$ cat src/rtl/id_ex_stage_reg_pkg.sv
// Shared widths, ALUOp encodings and the all-zero control bundle used for
// ID/EX bubbles.
package id_ex_stage_reg_pkg;

   localparam int unsigned PIPE_DATA_W  = 32;
   localparam int unsigned PIPE_ADDR_W  = 5;
   localparam int unsigned PIPE_ALUOP_W = 2;

   localparam logic [PIPE_ALUOP_W-1:0] ALUOP_MEM    = 2'b00;
   localparam logic [PIPE_ALUOP_W-1:0] ALUOP_BRANCH = 2'b01;
   localparam logic [PIPE_ALUOP_W-1:0] ALUOP_RTYPE  = 2'b10;
   localparam logic [PIPE_ALUOP_W-1:0] ALUOP_IMM    = 2'b11;

   typedef struct packed {
      logic regWrite;
      logic memtoReg;
      logic memRead;
      logic memWrite;
      logic aluSrc;
   } ctrl_t;

   // A bubble must never write the register file or memory.
   localparam ctrl_t CTRL_BUBBLE = '0;

endpackage

$ cat src/rtl/id_ex_stage_reg_load_use_detect.sv
// Combinational load-use detector: a load in ID/EX whose nonzero destination
// is read by the valid instruction currently in ID.
module id_ex_stage_reg_load_use_detect #(
   parameter int unsigned ADDR_W = 5
) (
   input  logic              exMemRead,
   input  logic              exValid,
   input  logic [ADDR_W-1:0] exRdAddr,
   input  logic              idValid,
   input  logic [ADDR_W-1:0] idRsAddr,
   input  logic [ADDR_W-1:0] idRtAddr,
   output logic              loadUse
);

   logic rdNonZero;
   logic rdMatch;

   always_comb begin
      rdNonZero = (exRdAddr != '0);
      rdMatch   = (exRdAddr == idRsAddr) | (exRdAddr == idRtAddr);
      loadUse   = exMemRead & exValid & idValid & rdNonZero & rdMatch;
   end

endmodule

$ cat src/rtl/id_ex_stage_reg.sv
// ID/EX pipeline register with load-use bubble insertion, branch flush and hold.
// Define ID_EX_PERF_CNT_EN to build the bubble/flush performance counters.
module id_ex_stage_reg
   import id_ex_stage_reg_pkg::*;
#(
   parameter int unsigned DATA_W  = PIPE_DATA_W,
   parameter int unsigned ADDR_W  = PIPE_ADDR_W,
   parameter int unsigned ALUOP_W = PIPE_ALUOP_W,
   parameter int unsigned CNT_W   = 32
) (
   input  logic               clk_i,
   input  logic               rst_i,
   input  logic               hold_i,
   input  logic               flush_i,
   input  logic               valid_i,
   input  logic [ADDR_W-1:0]  RsAddr_i,
   input  logic [ADDR_W-1:0]  RtAddr_i,
   input  logic [ADDR_W-1:0]  RdAddr_i,
   input  logic [DATA_W-1:0]  RsData_i,
   input  logic [DATA_W-1:0]  RtData_i,
   input  logic [DATA_W-1:0]  Imm_i,
   input  logic               RegWrite_i,
   input  logic               MemtoReg_i,
   input  logic               MemRead_i,
   input  logic               MemWrite_i,
   input  logic               ALUSrc_i,
   input  logic [ALUOP_W-1:0] ALUOp_i,
   output logic               ID_EX_Valid_o,
   output logic [ADDR_W-1:0]  ID_EX_RsAddr_o,
   output logic [ADDR_W-1:0]  ID_EX_RtAddr_o,
   output logic [ADDR_W-1:0]  ID_EX_RdAddr_o,
   output logic [DATA_W-1:0]  ID_EX_RsData_o,
   output logic [DATA_W-1:0]  ID_EX_RtData_o,
   output logic [DATA_W-1:0]  ID_EX_Imm_o,
   output logic               ID_EX_RegWrite_o,
   output logic               ID_EX_MemtoReg_o,
   output logic               ID_EX_MemRead_o,
   output logic               ID_EX_MemWrite_o,
   output logic               ID_EX_ALUSrc_o,
   output logic [ALUOP_W-1:0] ID_EX_ALUOp_o,
   output logic               stall_o,
   output logic [CNT_W-1:0]   bubble_cnt_o,
   output logic [CNT_W-1:0]   flush_cnt_o
);

   ctrl_t ctrl_q;
   logic  flushPend_q;
   logic  loadUse;
   logic  takeFlush;
   logic  takeLoadUse;

   id_ex_stage_reg_load_use_detect #(
      .ADDR_W (ADDR_W)
   ) u_loadUseDetect (
      .exMemRead (ctrl_q.memRead),
      .exValid   (ID_EX_Valid_o),
      .exRdAddr  (ID_EX_RdAddr_o),
      .idValid   (valid_i),
      .idRsAddr  (RsAddr_i),
      .idRtAddr  (RtAddr_i),
      .loadUse   (loadUse)
   );

   always_comb begin
      takeFlush   = ~hold_i & (flush_i | flushPend_q);
      takeLoadUse = ~hold_i & ~takeFlush & loadUse;
      // A pending or current flush kills the ID instruction, so no need to stall it.
      stall_o     = ~rst_i & (hold_i | (loadUse & ~flush_i & ~flushPend_q));
   end

   always_ff @(posedge clk_i) begin
      if (rst_i) begin
         ID_EX_Valid_o  <= 1'b0;
         ID_EX_RsAddr_o <= '0;
         ID_EX_RtAddr_o <= '0;
         ID_EX_RdAddr_o <= '0;
         ID_EX_RsData_o <= '0;
         ID_EX_RtData_o <= '0;
         ID_EX_Imm_o    <= '0;
         ctrl_q         <= CTRL_BUBBLE;
         ID_EX_ALUOp_o  <= '0;
         flushPend_q    <= 1'b0;
      end else if (hold_i) begin
         if (flush_i) begin
            flushPend_q <= 1'b1;
         end
      end else if (takeFlush || takeLoadUse) begin
         ID_EX_Valid_o  <= 1'b0;
         ID_EX_RsAddr_o <= '0;
         ID_EX_RtAddr_o <= '0;
         ID_EX_RdAddr_o <= '0;
         ID_EX_RsData_o <= '0;
         ID_EX_RtData_o <= '0;
         ID_EX_Imm_o    <= '0;
         ctrl_q         <= CTRL_BUBBLE;
         ID_EX_ALUOp_o  <= '0;
         flushPend_q    <= 1'b0;
      end else begin
         ID_EX_Valid_o  <= valid_i;
         ID_EX_RsAddr_o <= RsAddr_i;
         ID_EX_RtAddr_o <= RtAddr_i;
         ID_EX_RdAddr_o <= RdAddr_i;
         ID_EX_RsData_o <= RsData_i;
         ID_EX_RtData_o <= RtData_i;
         ID_EX_Imm_o    <= Imm_i;
         ctrl_q         <= '{regWrite: RegWrite_i, memtoReg: MemtoReg_i, memRead: MemRead_i,
                             memWrite: MemWrite_i, aluSrc: ALUSrc_i};
         ID_EX_ALUOp_o  <= ALUOp_i;
      end
   end

   assign ID_EX_RegWrite_o = ctrl_q.regWrite;
   assign ID_EX_MemtoReg_o = ctrl_q.memtoReg;
   assign ID_EX_MemRead_o  = ctrl_q.memRead;
   assign ID_EX_MemWrite_o = ctrl_q.memWrite;
   assign ID_EX_ALUSrc_o   = ctrl_q.aluSrc;

`ifdef ID_EX_PERF_CNT_EN
   logic [CNT_W-1:0] bubbleCnt_q;
   logic [CNT_W-1:0] flushCnt_q;

   always_ff @(posedge clk_i) begin
      if (rst_i) begin
         bubbleCnt_q <= '0;
         flushCnt_q  <= '0;
      end else if (takeFlush) begin
         flushCnt_q <= flushCnt_q + 1'b1;
      end else if (takeLoadUse) begin
         bubbleCnt_q <= bubbleCnt_q + 1'b1;
      end
   end

   assign bubble_cnt_o = bubbleCnt_q;
   assign flush_cnt_o  = flushCnt_q;
`else
   assign bubble_cnt_o = '0;
   assign flush_cnt_o  = '0;
`endif

endmodule
$ cat config.mk
export PLATFORM = ihp-sg13g2
export DESIGN_NAME = id_ex_stage_reg
export DESIGN_NICKNAME = d
export VERILOG_FILES = /design/src/rtl/id_ex_stage_reg_pkg.sv /design/src/rtl/id_ex_stage_reg_load_use_detect.sv /design/src/rtl/id_ex_stage_reg.sv
export SDC_FILE = /design/constraint.sdc
export NUM_CORES = 1
export LEC_CHECK = 0
export BUFFER_PORTS_ARGS = -buffer_cell sg13g2_buf_2
export CELL_PAD_IN_SITES_DETAIL_PLACEMENT = 0
export CELL_PAD_IN_SITES_GLOBAL_PLACEMENT = 1
export CORE_UTILIZATION = 38
export CTS_CLUSTER_SIZE = 7
export DETAILED_ROUTE_END_ITERATION = 6
export HOLD_SLACK_MARGIN = 0.12
export PLACE_DENSITY = 0.88
export SYNTH_ARGS = -nofsm -noshare
export SYNTH_HDL_FRONTEND = slang
export SYNTH_SLANG_ARGS = --single-unit
$ cat constraint.sdc
create_clock -name clk_i -period 2.3 [get_ports clk_i]
set_input_delay 0.46 -clock clk_i [delete_from_list [all_inputs] [get_ports clk_i]]
set_output_delay 0.46 -clock clk_i [all_outputs]
set_load 0.01 [all_outputs]
# --- Yosys cells after proc, flatten, opt, wreduce, memory -nomap -nowiden ---
# Cells that the tools add are included.
classes:
  n_mux: 12
  reduce_logical: 4
  eq_ne: 3
  bitwise_logic: 18
op_table:
  columns: ["op", "n"]
  rows:
  - ["$mux 32", 3]
  - ["$mux 5", 4]
  - ["$and 1x1->1", 10]
  - ["$eq 5x5->1", 2]
  - ["$not 1->1", 5]
  - ["$reduce_bool 5->1", 1]
  - ["$mux 1", 4]
  - ["$or 1x1->1", 3]
  - ["$mux 2", 1]
  - ["$ne 2x1->1 const B", 1]
  - ["$reduce_and 2->1", 1]
  - ["$reduce_bool 2->1", 1]
  - ["$logic_or 1x1->1", 1]
word_totals:
  out_inout_bits: 184
  elab_cells: 51
  register_bits: 120

# --- Logic depth before layout (Yosys ltp) ---
# Gate-level depths: netlist (run 1).
depth:
  word_depth: 8
  mapped_depth: 7

# --- Cells and area by module ---
# From an unflattened synthesis (run 1), not the netlist that was laid out.
unflattened:
  cells_unflattened: 609
  area_unflattened_um2: 10853.7
by_module_without_submodules:
  columns: ["mod", "area_each_um2", "cells_each", "instances"]
  rows:
  - ["id_ex_stage_reg", 10617.9, 591, 1]
  - ["id_ex_stage_reg_load_use_detect", 235.9, 18, 1]

# --- Least setup slack after synthesis (run 1) ---
# No wires, ideal clock.
synth_timing:
  path_kind: "input -> output"
  startpoint: "in valid_i"
  endpoint: "out stall_o"
  t_arrival_ns: 1.072
  cell_stages: 6
  slack_ns: 0.768
  cell_sequence: "and3_1 o21ai_1 buf_4 buf_8 or4_1 o21ai_1"
synth_via:
  elab_chain_len: 7
synth_rtl:
  columns: ["item", "line", "source"]
  rows:
  - ["start, declared", "id_ex_stage_reg.sv:15", "input logic valid_i,"]
  - ["$and 1x1->1 (3 in a row)", "id_ex_stage_reg_load_use_detect.sv:21", "loadUse = exMemRead & exValid & idValid & rdNonZero & rdMatch;"]
  - ["$and 1x1->1 (2 in a row)", "id_ex_stage_reg.sv:68", "stall_o = ~rst_i & (hold_i | (loadUse & ~flush_i & ~flushPend_q));"]
  - ["$or 1x1->1", "id_ex_stage_reg.sv:68", null]
  - ["$and 1x1->1", "id_ex_stage_reg.sv:68", null]
  - ["end, declared", "id_ex_stage_reg.sv:41", "output logic stall_o,"]
# Every way passes these cells.

# --- Worst setup path after layout (run 1) ---
layout_timing:
  startpoint: "reg ID_EX_RdAddr_o[2]"
  endpoint: "out stall_o"
layout_via:
  elab_chain_len: 7
  word_cells_on_any_way: 10
  cone_classes: "2 x eq/ne; 7 x bitwise; 1 x reduce/logical"
layout_rtl:
  columns: ["item", "line", "source"]
  rows:
  - ["start, declared", "id_ex_stage_reg.sv:31", "output logic [ADDR_W-1:0] ID_EX_RdAddr_o,"]
  - ["start signal, assigned", "id_ex_stage_reg.sv:102", "ID_EX_RdAddr_o <= RdAddr_i;"]
  - ["$eq 5x5->1 or $reduce_bool 5->1 (tied branches)", "id_ex_stage_reg_load_use_detect.sv:20, id_ex_stage_reg_load_use_detect.sv:19", null]
  - ["$or 1x1->1 or $and 1x1->1 (tied branches)", "id_ex_stage_reg_load_use_detect.sv:20, id_ex_stage_reg_load_use_detect.sv:21", null]
  - ["$and 1x1->1 *", "id_ex_stage_reg_load_use_detect.sv:21", null]
  - ["$and 1x1->1 * (2 in a row)", "id_ex_stage_reg.sv:68", null]
  - ["$or 1x1->1 *", "id_ex_stage_reg.sv:68", null]
  - ["$and 1x1->1 *", "id_ex_stage_reg.sv:68", null]
# Every way passes the cells marked *; elsewhere a longest branch is shown, timed or not.

==> metrics.yaml, run 1 <==
syn_area_sq_um: 14700
dp_hpwl_um: 30000
status: "finished with violations"
holdPathEnd: "flushPend_q$_SDFFE_PP0P_"
finalSetupViolations: 0
critPathKind: "register to output port"
ys.flop_type: "dfrbpq_1"
drt_first_pass_iters: 4
place_congestion: 0.558
port_buffers: 242
htreeDepth: 5
p_leak_nw: 1310
ys_types: 23
routedWlPerCell_um: 26.9
syn_to_final_growth_pct: 25.8
drt_iter0_drc: 577
die-area_sq_um: 53700
cts_buffer_depth: 3
yosysWarnings: 1
start_util_pct: 38.8
hold_depth: 3
cts_resized: 0
final_antenna_net_count: 0
synth_comb_area_leader: "simple AND/OR/NAND/NOR gates"
overflow: 0
max_slew_margin_pct: 88.4
crit_required_ns: 1.84
worst-path-max-fanout: 7
crit_path_start_kind: "register"
coreArea_sq_um: 37800
fin_util_pct: 48.8
tns_ns: 0
drv_slew: 0
vias_per_cell: 5.57
drv_fanout: 1
fin_worst_skew_ns: 0.00885
busiest_layer: "Metal2"
die_h_um: 232
metal2_usage_pct: 23.6
cp.arrival_ns: 1.54
synth_area_leaders: "dfrbpq_1 (40%), a221oi_1 (11%), a22oi_1 (8.3%), and2_1 (7.8%), nand2b_1 (7.0%)"
clk_pin_slew_ns: 0.02
grt_max_degree: 17
seq_area_sq_um: 5880
synth-compound-area-share_pct: 20.8
dr_total_vias: 7679
fin_crit_sh_pct: 87.1
endpoint_kind: "output port"
taps: 0
p_per_area_nw_per_um2: 361
drc: 0
synth_cells: 905
cts_hold_buffers: 0
failed_checks: "fanout limit"
ys_ff_latch: 120
fillCellCount: 2324
rr_endpoint: "ID_EX_RsData_o[6]$_SDFFE_PP0N_"
cts_setup_buffers: 0
nets: 1496
wl_um: 37100
drive_gt1_share_pct: 22.0
finalHoldViolations: 0
min_period_ns: 2.00
synth_most_common_cell: "and2_1"
final_area_sq_um: 18500
cts.sinks: 120
synth_xor_area_share_pct: 0.988
ff2ff_path_depth: 8
antenna_found_initial: 0
reg2reg_from: "ID_EX_RdAddr_o[1]$_SDFFE_PP0N_"
grt_pass1_vias: 7928
hold_start: "flush_i"
ys_seq_area_share_pct: 40.0
placed_area_sq_um: 16900
dp_cells: 1322
diodes: 0
synth_commonest_cells: "and2_1 (126), dfrbpq_1 (120), a22oi_1 (113), nand2b_1 (113)"
worstMarginPinSlew_ns: 0.290
pin_count: 307
synth_top_cell_by_area: "dfrbpq_1"
multiInputGateArea_sq_um: 6310
max_cap_viol_count: 0
syn-mean-instance-area_sq_um: 16.2
fmax_mhz: 499
synth_top_area_share_pct: 40.0
clk_latency_ns: 0.37
rows: 51
r2r_slack_ns: 0.60
metal4_usage_pct: 0.0811
yosys.area_share.simple_pct: 21.1
cts_buffers: 49
fin_cells: 1379
grtUsageTotal_pct: 9.01
cts_root_buffer: "buf_8"
worstHoldPathType: "input pin to register"
die_w_um: 232
ir_drop_mv: 8.21
cts_tree: "built"
rsz0062_at_grt: "false"
grt_pass1_wl_um: 56600
use_metal3_pct: 13.4
synth.area.mux_share_pct: 0
==> cell families (layout without fill, tap and decap cells) <==
family | Yosys count | in the layout
xor gates and xnor gates | 10 | 10
buffers and inverters | 171 | 463
DFF | 120 | 120
other | 2 | 184
AOI/OAI and AO/OA | 242 | 242
and+or+nand+nor | 360 | 360
==> layout by cell type, fill, tap and decap left out, types with 34 or more instances in the layout <==
| cell | count |
|---|---|
| a221oi_1 | 112 |
| a22oi_1 | 113 |
| and2_1 | 126 |
| buf_1 | 153 |
| buf_2 | 251 |
| buf_8 | 34 |
| dfrbpq_1 | 120 |
| nand2_1 | 112 |
| nand2b_1 | 113 |
| tiehi | 120 |
| tielo | 64 |
==> through the flow <==
stage                     setup slack, ns  power, mW  hold WS [ns]
after floorplan                     0.768       3.58         0.323
after global placement              0.339       3.78         0.328
after detailed placement            0.321       3.79         0.333
after CTS                           0.173       6.71         0.291
after global routing               0.0432       6.93         0.289
final                               0.296       6.67         0.318
==> metal layers <==
layer	vias up	routed length, um
Metal5	-	7
Metal2	3445	20500
Metal3	196	15600
Metal1	4036	-
Metal4	2	987
==> worst max-delay path, stage by stage (launching register included) <==
cell	delay (ns)
dfrbpq_1	0.26
xor2_1	0.12
nor3_2	0.27
a22oi_1	0.21
o21ai_1	0.19
buf_2	0.13
==> power breakdown <==
part           internal (mW)  switching, mW  total [mW]
Combinational          0.270          0.432       0.703
Clock                   2.07          0.834        2.90
Sequential              3.01         0.0603        3.07
Total                   5.35           1.33        6.67
==> flip-flops by register name, summed over array words and instances, names as in the netlist <==
register          cells
ID_EX_RtData_o       32
ID_EX_Imm_o          32
ID_EX_ALUOp_o         2
ID_EX_MemWrite_o      1
ID_EX_MemRead_o       1
ID_EX_Valid_o         1
flushPend_q           1
ID_EX_RegWrite_o      1
ID_EX_RsAddr_o        5
ID_EX_MemtoReg_o      1
ID_EX_RdAddr_o        5
ID_EX_ALUSrc_o        1
ID_EX_RsData_o       32
ID_EX_RtAddr_o        5
==> worst max path at each step <==
stage | start | endpoint | slack [ns] | depth (start not counted)
detailed placement | RsAddr_i[0] | stall_o | 0.32 | 6
floorplan | valid_i | stall_o | 0.77 | 6
global route | ID_EX_RdAddr_o[2]$_SDFFE_PP0N_ | stall_o | 0.04 | 5
CTS | ID_EX_RdAddr_o[2]$_SDFFE_PP0N_ | stall_o | 0.17 | 5
global placement | RsAddr_i[2] | stall_o | 0.34 | 6
finish | ID_EX_RdAddr_o[2]$_SDFFE_PP0N_ | stall_o | 0.30 | 5
==> area by class of cell <==
cell class                 instances  share of cell area [%]
timing repair buffer             405                    18.5
clock buffer                      49                    8.14
clock inverter                     8                   0.236
tie                              184                    7.22
inverter                           1                  0.0294
sequential                       120                    31.8
multi-input combinational        612                    34.1
(Power assumes the default switching activity.)
==> inputs of run 2 (changes only) <==
--- a/config.mk
+++ b/config.mk
@@ -8,11 +8,14 @@
 export BUFFER_PORTS_ARGS = -buffer_cell sg13g2_buf_2
 export CELL_PAD_IN_SITES_DETAIL_PLACEMENT = 0
 export CELL_PAD_IN_SITES_GLOBAL_PLACEMENT = 1
+export CORE_MARGIN = 22
 export CORE_UTILIZATION = 38
 export CTS_CLUSTER_SIZE = 7
 export DETAILED_ROUTE_END_ITERATION = 6
 export HOLD_SLACK_MARGIN = 0.12
 export PLACE_DENSITY = 0.88
+export REMOVE_ABC_BUFFERS = 1
+export SLEW_MARGIN = 20
 export SYNTH_ARGS = -nofsm -noshare
 export SYNTH_HDL_FRONTEND = slang
 export SYNTH_SLANG_ARGS = --single-unit
==> metrics.yaml, run 2 (synthesis results as in run 1) <==
crit_path_start_kind: "register"  # unchanged
critPathKind: "register to output port"  # unchanged
drt_iter0_drc: 528  # was 577
dr_total_vias: 7732  # was 7,679
taps: 0  # unchanged
syn_to_final_growth_pct: 26.2  # was 25.8%
coreArea_sq_um: 37800  # unchanged
antenna_found_initial: 0  # unchanged
metal4_usage_pct: 0.0754  # was 0.0811%
drt_first_pass_iters: 5  # was 4
clk_latency_ns: 0.37  # about the same
grtUsageTotal_pct: 8.72  # was 9.01%
fmax_mhz: 474  # was 499 MHz
grt_max_degree: 17  # unchanged
diodes: 0  # unchanged
die_h_um: 241  # was 232 um
p_seq_share_pct: 45.8  # was 46.0%
startpoint: "ID_EX_RdAddr_o[0]$_SDFFE_PP0N_"  # was ID_EX_RdAddr_o[2]$_SDFFE_PP0N_
tns_ns: 0  # unchanged
ir_drop_mv: 15.4  # was 8.21 mV
worst_hold_slack_ns: 0.309  # was 0.318 ns
max_cap_viol_count: 0  # unchanged
p_per_area_nw_per_um2: 361  # about the same
nets: 1501  # was 1,496
cts_buffer_depth: 3  # unchanged
cts_hold_buffers: 0  # unchanged
max_stage_delay_ns: 0.43  # was 0.27 ns
die-area_sq_um: 57900  # was 53,700 sq um
worstMarginPinSlew_ns: 0.532  # was 0.290 ns
metal2_usage_pct: 20.6  # was 23.6%
die_w_um: 241  # was 232 um
start_util_pct: 38.8  # unchanged
drv_slew: 0  # unchanged
rr_endpoint: "ID_EX_RsData_o[2]$_SDFFE_PP0N_"  # was ID_EX_RsData_o[6]$_SDFFE_PP0N_
grt_pass1_vias: 8037  # was 7,928
dp_cells: 1327  # was 1,322
ff2ff_path_depth: 7  # was 8
combPwrFrac_pct: 10.7  # was 10.5%
final_antenna_net_count: 0  # unchanged
swShare_pct: 20.0  # was 19.9%
crit_required_ns: 1.84  # about the same
cts_resized: 0  # unchanged
fin_crit_sh_pct: 91.6  # was 87.1%
overflow: 0  # unchanged
hold_start: "flush_i"  # unchanged
busiest_layer: "Metal2"  # unchanged
metal3_length_um: 18600  # was 15,600 um
hold_depth: 3  # unchanged
clk_pin_slew_ns: 0.02  # about the same
power_frac_clock_pct: 43.4  # was 43.5%
cts_setup_buffers: 0  # unchanged
max_slew_margin_pct: 78.8  # was 88.4%
status: "finished with violations"  # unchanged
final_cell_mix: "buf_2 (251), buf_1 (155), and2_1 (126), dfrbpq_1 (120), tiehi (120)"  # was buf_2 (251), buf_1 (153), and2_1 (126), dfrbpq_1 (120), tiehi (120)
reg2reg_from: "ID_EX_RdAddr_o[0]$_SDFFE_PP0N_"  # was ID_EX_RdAddr_o[1]$_SDFFE_PP0N_
dp_hpwl_um: 31900  # was 30,000 um
routedWlPerCell_um: 28.2  # was 26.9 um
cts_root_buffer: "buf_8"  # unchanged
reg_top3: "ID_EX_Imm_o x32, ID_EX_RsData_o x32, ID_EX_RtData_o x32"  # unchanged
pin_count: 307  # unchanged
worst-path-max-fanout: 8  # was 7
worstHoldPathType: "input pin to register"  # unchanged
finalSetupViolations: 0  # unchanged
finalPower_mw: 6.70  # was 6.67 mW
endpoint_kind: "output port"  # unchanged
grt_pass1_wl_um: 58100  # was 56,600 um
crit_path_cell_trace: "or4_1 -> o21ai_1 -> or4_1 -> o21ai_1 -> buf_2"  # was xor2_1 -> nor3_2 -> a22oi_1 -> o21ai_1 -> buf_2
p_leak_nw: 1300  # was 1310 nW
layout_commonest_cell: "buf_2"  # unchanged
holdPathEnd: "flushPend_q$_SDFFE_PP0P_"  # unchanged
drive_gt1_share_pct: 22.2  # was 22.0%
cts_tree: "built"  # unchanged
cts_buffers: 49  # unchanged
fin_cells: 1384  # was 1,379
use_metal3_pct: 14.8  # was 13.4%
drc: 0  # unchanged
fin_worst_skew_ns: 0.00733  # was 0.00885 ns
vias_per_cell: 5.59  # was 5.57
failed_checks: "fanout limit"  # unchanged
power.switching_mw: 1.34  # was 1.33 mW
min_period_ns: 2.11  # was 2.00 ns
wl_um: 39000  # was 37,100 um
cp_top_family: "compound AO/OA/AOI/OAI gates"  # unchanged
rows: 51  # unchanged
finalHoldViolations: 0  # unchanged
htreeDepth: 5  # unchanged
fin_util_pct: 49.0  # was 48.8%
port_buffers: 242  # unchanged
r2r_slack_ns: 0.38  # was 0.60 ns
wl_metal2_um: 19600  # was 20,500 um
cts.sinks: 120  # unchanged
drv_fanout: 1  # unchanged
place_congestion: 0.611  # was 0.558
cp.arrival_ns: 1.65  # was 1.54 ns
rsz0062_at_grt: "false"  # unchanged
worst-path-buf-inv: 1  # unchanged
route.metal4.wl_um: 816  # was 987 um
cp_slowest_cell: "o21ai_1"  # was nor3_2
p_int_mw: 5.35  # about the same
-- run 2: changes by cell type in the layout (fill, tap and decap cells not counted) --
cell,change
buf_4,+3
buf_1,+2
-- run 2: routing by layer --
metal   up-vias  part of all wire (%)
Metal5        -                     0
Metal4        0                   2.1
Metal3      169                    48
Metal2     3502                    50
Metal1     4061                     -
-- run 2: stage by stage --
stage / cell area (sq um) / setup WS, ns
2_1_floorplan: 13500 / -2.99
3_3_place_gp: 17000 / 0.460
3_5_place_dp: 17000 / 0.389
4_1_cts: 18500 / 0.168
5_1_grt: 18500 / 0.0509
6_report: 18500 / 0.192
-- run 2: power by group through the flow --
stage | Sequential, mW | Combinational [mW] | Clock (mW)
after floorplan | 3.10 | 0.324 | 0
after global placement | 3.09 | 0.702 | 0
after detailed placement | 3.09 | 0.710 | 0
after CTS | 3.07 | 0.712 | 2.95
after global routing | 3.08 | 0.798 | 3.04
final | 3.07 | 0.720 | 2.91
-- run 2: worst max path at each step --
stage	to	slack [ns]	cells after the start
finish	stall_o	0.19	5
detailed placement	ID_EX_RsData_o[2]$_SDFFE_PP0N_	0.39	7
global placement	ID_EX_Imm_o[8]$_SDFFE_PP0N_	0.46	7
global route	stall_o	0.05	5
floorplan	ID_EX_MemRead_o$_SDFFE_PP0N_	-2.99	4
CTS	stall_o	0.17	5
-- run 2: tightest hold or removal path: stages --
cell	delay, ns
buf_2	0.07
o21ai_1	0.08
inv_1	0.03
-- run 2: area by class of cell --
cell class              instances  area (sq um)
clock buffers                  49          1500
multi-input cells             612          6310
clock inverters                 8          43.5
inverters                       1          5.44
tie cells                     184          1340
fillers                      2333         19300
repair buffers                410          3470
flip-flops and latches        120          5880
==> inputs of run 3 (changes only) <==
--- a/config.mk
+++ b/config.mk
@@ -9,11 +9,11 @@
 export CELL_PAD_IN_SITES_DETAIL_PLACEMENT = 0
 export CELL_PAD_IN_SITES_GLOBAL_PLACEMENT = 1
 export CORE_MARGIN = 22
-export CORE_UTILIZATION = 38
+export CORE_UTILIZATION = 44
 export CTS_CLUSTER_SIZE = 7
 export DETAILED_ROUTE_END_ITERATION = 6
 export HOLD_SLACK_MARGIN = 0.12
-export PLACE_DENSITY = 0.88
+export PLACE_DENSITY = 0.95
 export REMOVE_ABC_BUFFERS = 1
 export SLEW_MARGIN = 20
 export SYNTH_ARGS = -nofsm -noshare
==> constraint.sdc (replaced) <==
create_clock -name clk_i -period 2.55 [get_ports clk_i]
set_input_delay 0.51 -clock clk_i [delete_from_list [all_inputs] [get_ports clk_i]]
set_output_delay 0.51 -clock clk_i [all_outputs]
set_load 0.01 [all_outputs]
==> metrics.yaml, run 3 (synthesis results as in run 1) <==
layout_commonest_cell: "buf_2"  # unchanged
seq_area_sq_um: 5880  # unchanged
worstMarginPinSlew_ns: 0.422  # was 0.532 ns
status: "finished with violations"  # unchanged
cp_slowest_cell: "nor2_1"  # was o21ai_1
max_slew_margin_pct: 83.2  # was 78.8%
grt_max_degree: 17  # unchanged
tns_ns: 0  # unchanged
drc: 0  # unchanged
max_stage_delay_ns: 0.34  # was 0.43 ns
dr_total_vias: 7689  # was 7,732
p_per_area_nw_per_um2: 327  # was 361 nW/um^2
drv_fanout: 1  # unchanged
ir_drop_mv: 6.89  # was 15.4 mV
nets: 1493  # was 1,501
cts_resized: 0  # unchanged
cts_root_buffer: "buf_8"  # unchanged
final_antenna_net_count: 0  # unchanged
crit_path_start_kind: "register"  # unchanged
cts.sinks: 120  # unchanged
max_cap_viol_count: 0  # unchanged
drv_slew: 0  # unchanged
grt_pass1_wl_um: 56300  # was 58,100 um
antenna_found_initial: 0  # unchanged
crit_required_ns: 2.04  # was 1.84 ns
finalHoldViolations: 0  # unchanged
fin_crit_sh_pct: 83.8
die_w_um: 227  # was 241 um
dp_cells: 1319  # was 1,327
clk_latency_ns: 0.37  # about the same
routedWlPerCell_um: 27.4  # was 28.2 um
multiInputGateArea_sq_um: 6310  # unchanged
failed_checks: "fanout limit"  # unchanged
drt_first_pass_iters: 5  # unchanged
crit_path_cell_trace: "xor2_1 -> nor2_1 -> a22oi_1 -> buf_1 -> o21ai_1 -> buf_2"  # was or4_1 -> o21ai_1 -> or4_1 -> o21ai_1 -> buf_2
min_period_ns: 2.14
final_cell_mix: "buf_2 (245), buf_1 (155), and2_1 (126), dfrbpq_1 (120), tiehi (120)"  # was buf_2 (251), buf_1 (155), and2_1 (126), dfrbpq_1 (120), tiehi (120)
start_util_pct: 44.4  # was 38.8%
cts_tree: "built"  # unchanged
vias_per_cell: 5.59  # about the same
cts_hold_buffers: 0  # unchanged
syn_to_final_growth_pct: 25.7  # was 26.2%
reg_top3: "ID_EX_Imm_o x32, ID_EX_RsData_o x32, ID_EX_RtData_o x32"  # unchanged
rsz0062_at_grt: "false"  # unchanged
fmax_mhz: 468
overflow: 0  # unchanged
port_buffers: 242  # unchanged
worstHoldPathType: "register to register"  # was input pin to register
cts_buffer_depth: 3  # unchanged
die-area_sq_um: 51400  # was 57,900 sq um
place_congestion: 0.580  # was 0.611
cts_setup_buffers: 0  # unchanged
dp_hpwl_um: 30500  # was 31,900 um
die_h_um: 227  # was 241 um
cp.arrival_ns: 1.63  # was 1.65 ns
coreArea_sq_um: 33100  # was 37,800 sq um
endpoint_kind: "output port"  # unchanged
diodes: 0  # unchanged
fin_cells: 1376  # was 1,384
grtUsageTotal_pct: 9.47  # was 8.72%
drive_gt1_share_pct: 21.7  # was 22.2%
worst-path-max-fanout: 8  # unchanged
taps: 0  # unchanged
critPathKind: "register to output port"  # unchanged
drt_iter0_drc: 456  # was 528
p_leak_nw: 1020  # was 1300 nW
fin_worst_skew_ns: 0.00709  # was 0.00733 ns
fillCellCount: 1899  # was 2,333
grt_pass1_vias: 7948  # was 8,037
wl_um: 37700  # was 39,000 um
htreeDepth: 5  # unchanged
clk_pin_slew_ns: 0.02  # about the same
pin_count: 307  # unchanged
finalSetupViolations: 0  # unchanged
rows: 48  # was 51
cts_buffers: 49  # unchanged
[run 3: worst paths after layout]
kind / start / endpoint / slack (ns) / cells after the start
setup reg to reg: ID_EX_RdAddr_o[3]$_SDFFE_PP0N_ / ID_EX_RtData_o[6]$_SDFFE_PP0N_ / 0.78 / 8
hold / removal: ID_EX_Imm_o[16]$_SDFFE_PP0N_ / ID_EX_Imm_o[16]$_SDFFE_PP0N_ / 0.34 / 2
setup / recovery: ID_EX_RdAddr_o[3]$_SDFFE_PP0N_ / stall_o / 0.41 / 6
hold reg to reg: ID_EX_Imm_o[16]$_SDFFE_PP0N_ / ID_EX_Imm_o[16]$_SDFFE_PP0N_ / 0.34 / 2
[run 3: area by class of cell]
cell class,instances,area share [%]
Tie cell,184,7.23
Clock inverter,8,0.236
Timing Repair Buffer,402,18.4
Sequential cell,120,31.8
Inverter,1,0.0295
Clock buffer,49,8.14
Multi-Input combinational cell,612,34.1
[run 3: report_power, final]
part / internal (mW) / switching, mW
Combinational: 0.244 / 0.396
Sequential: 2.71 / 0.0520
Clock: 1.87 / 0.762
Total: 4.82 / 1.21
[run 3: routing by layer]
layer	vias to the layer above	wire length [um]	GRT usage [%]	part of all wire, %
Metal3	149	17800	15.9	47
Metal2	3512	19300	22.6	51
Metal5	-	14	0	0.037
Metal4	2	715	0.0172	1.9
Metal1	4026	-	-	-
[run 3: worst max-delay path, delay by kind of cell (launching register included)]
family	cells	cell delay, ns
AO/OA/AOI/OAI	2	0.25
XOR/XNOR	1	0.13
buffers and inverters	2	0.31
flip-flops	1	0.23
AND/OR/NAND/NOR	1	0.34
[run 3: stage by stage]
stage | area [sq um] | utilization [%] | setup slack, ns | power, mW | hold WS [ns]
3_3_place_gp | 16900 | 51.1 | 0.469 | 3.40 | 0.328
5_1_grt | 18500 | 55.8 | 0.289 | 6.24 | 0.350
6_report | 18500 | 55.8 | 0.412 | 6.03 | 0.337
2_1_floorplan | 13500 | - | -2.79 | 3.09 | 0.331
4_1_cts | 18500 | 55.8 | 0.408 | 6.05 | 0.341
3_5_place_dp | 16900 | 51.1 | 0.454 | 3.41 | 0.330
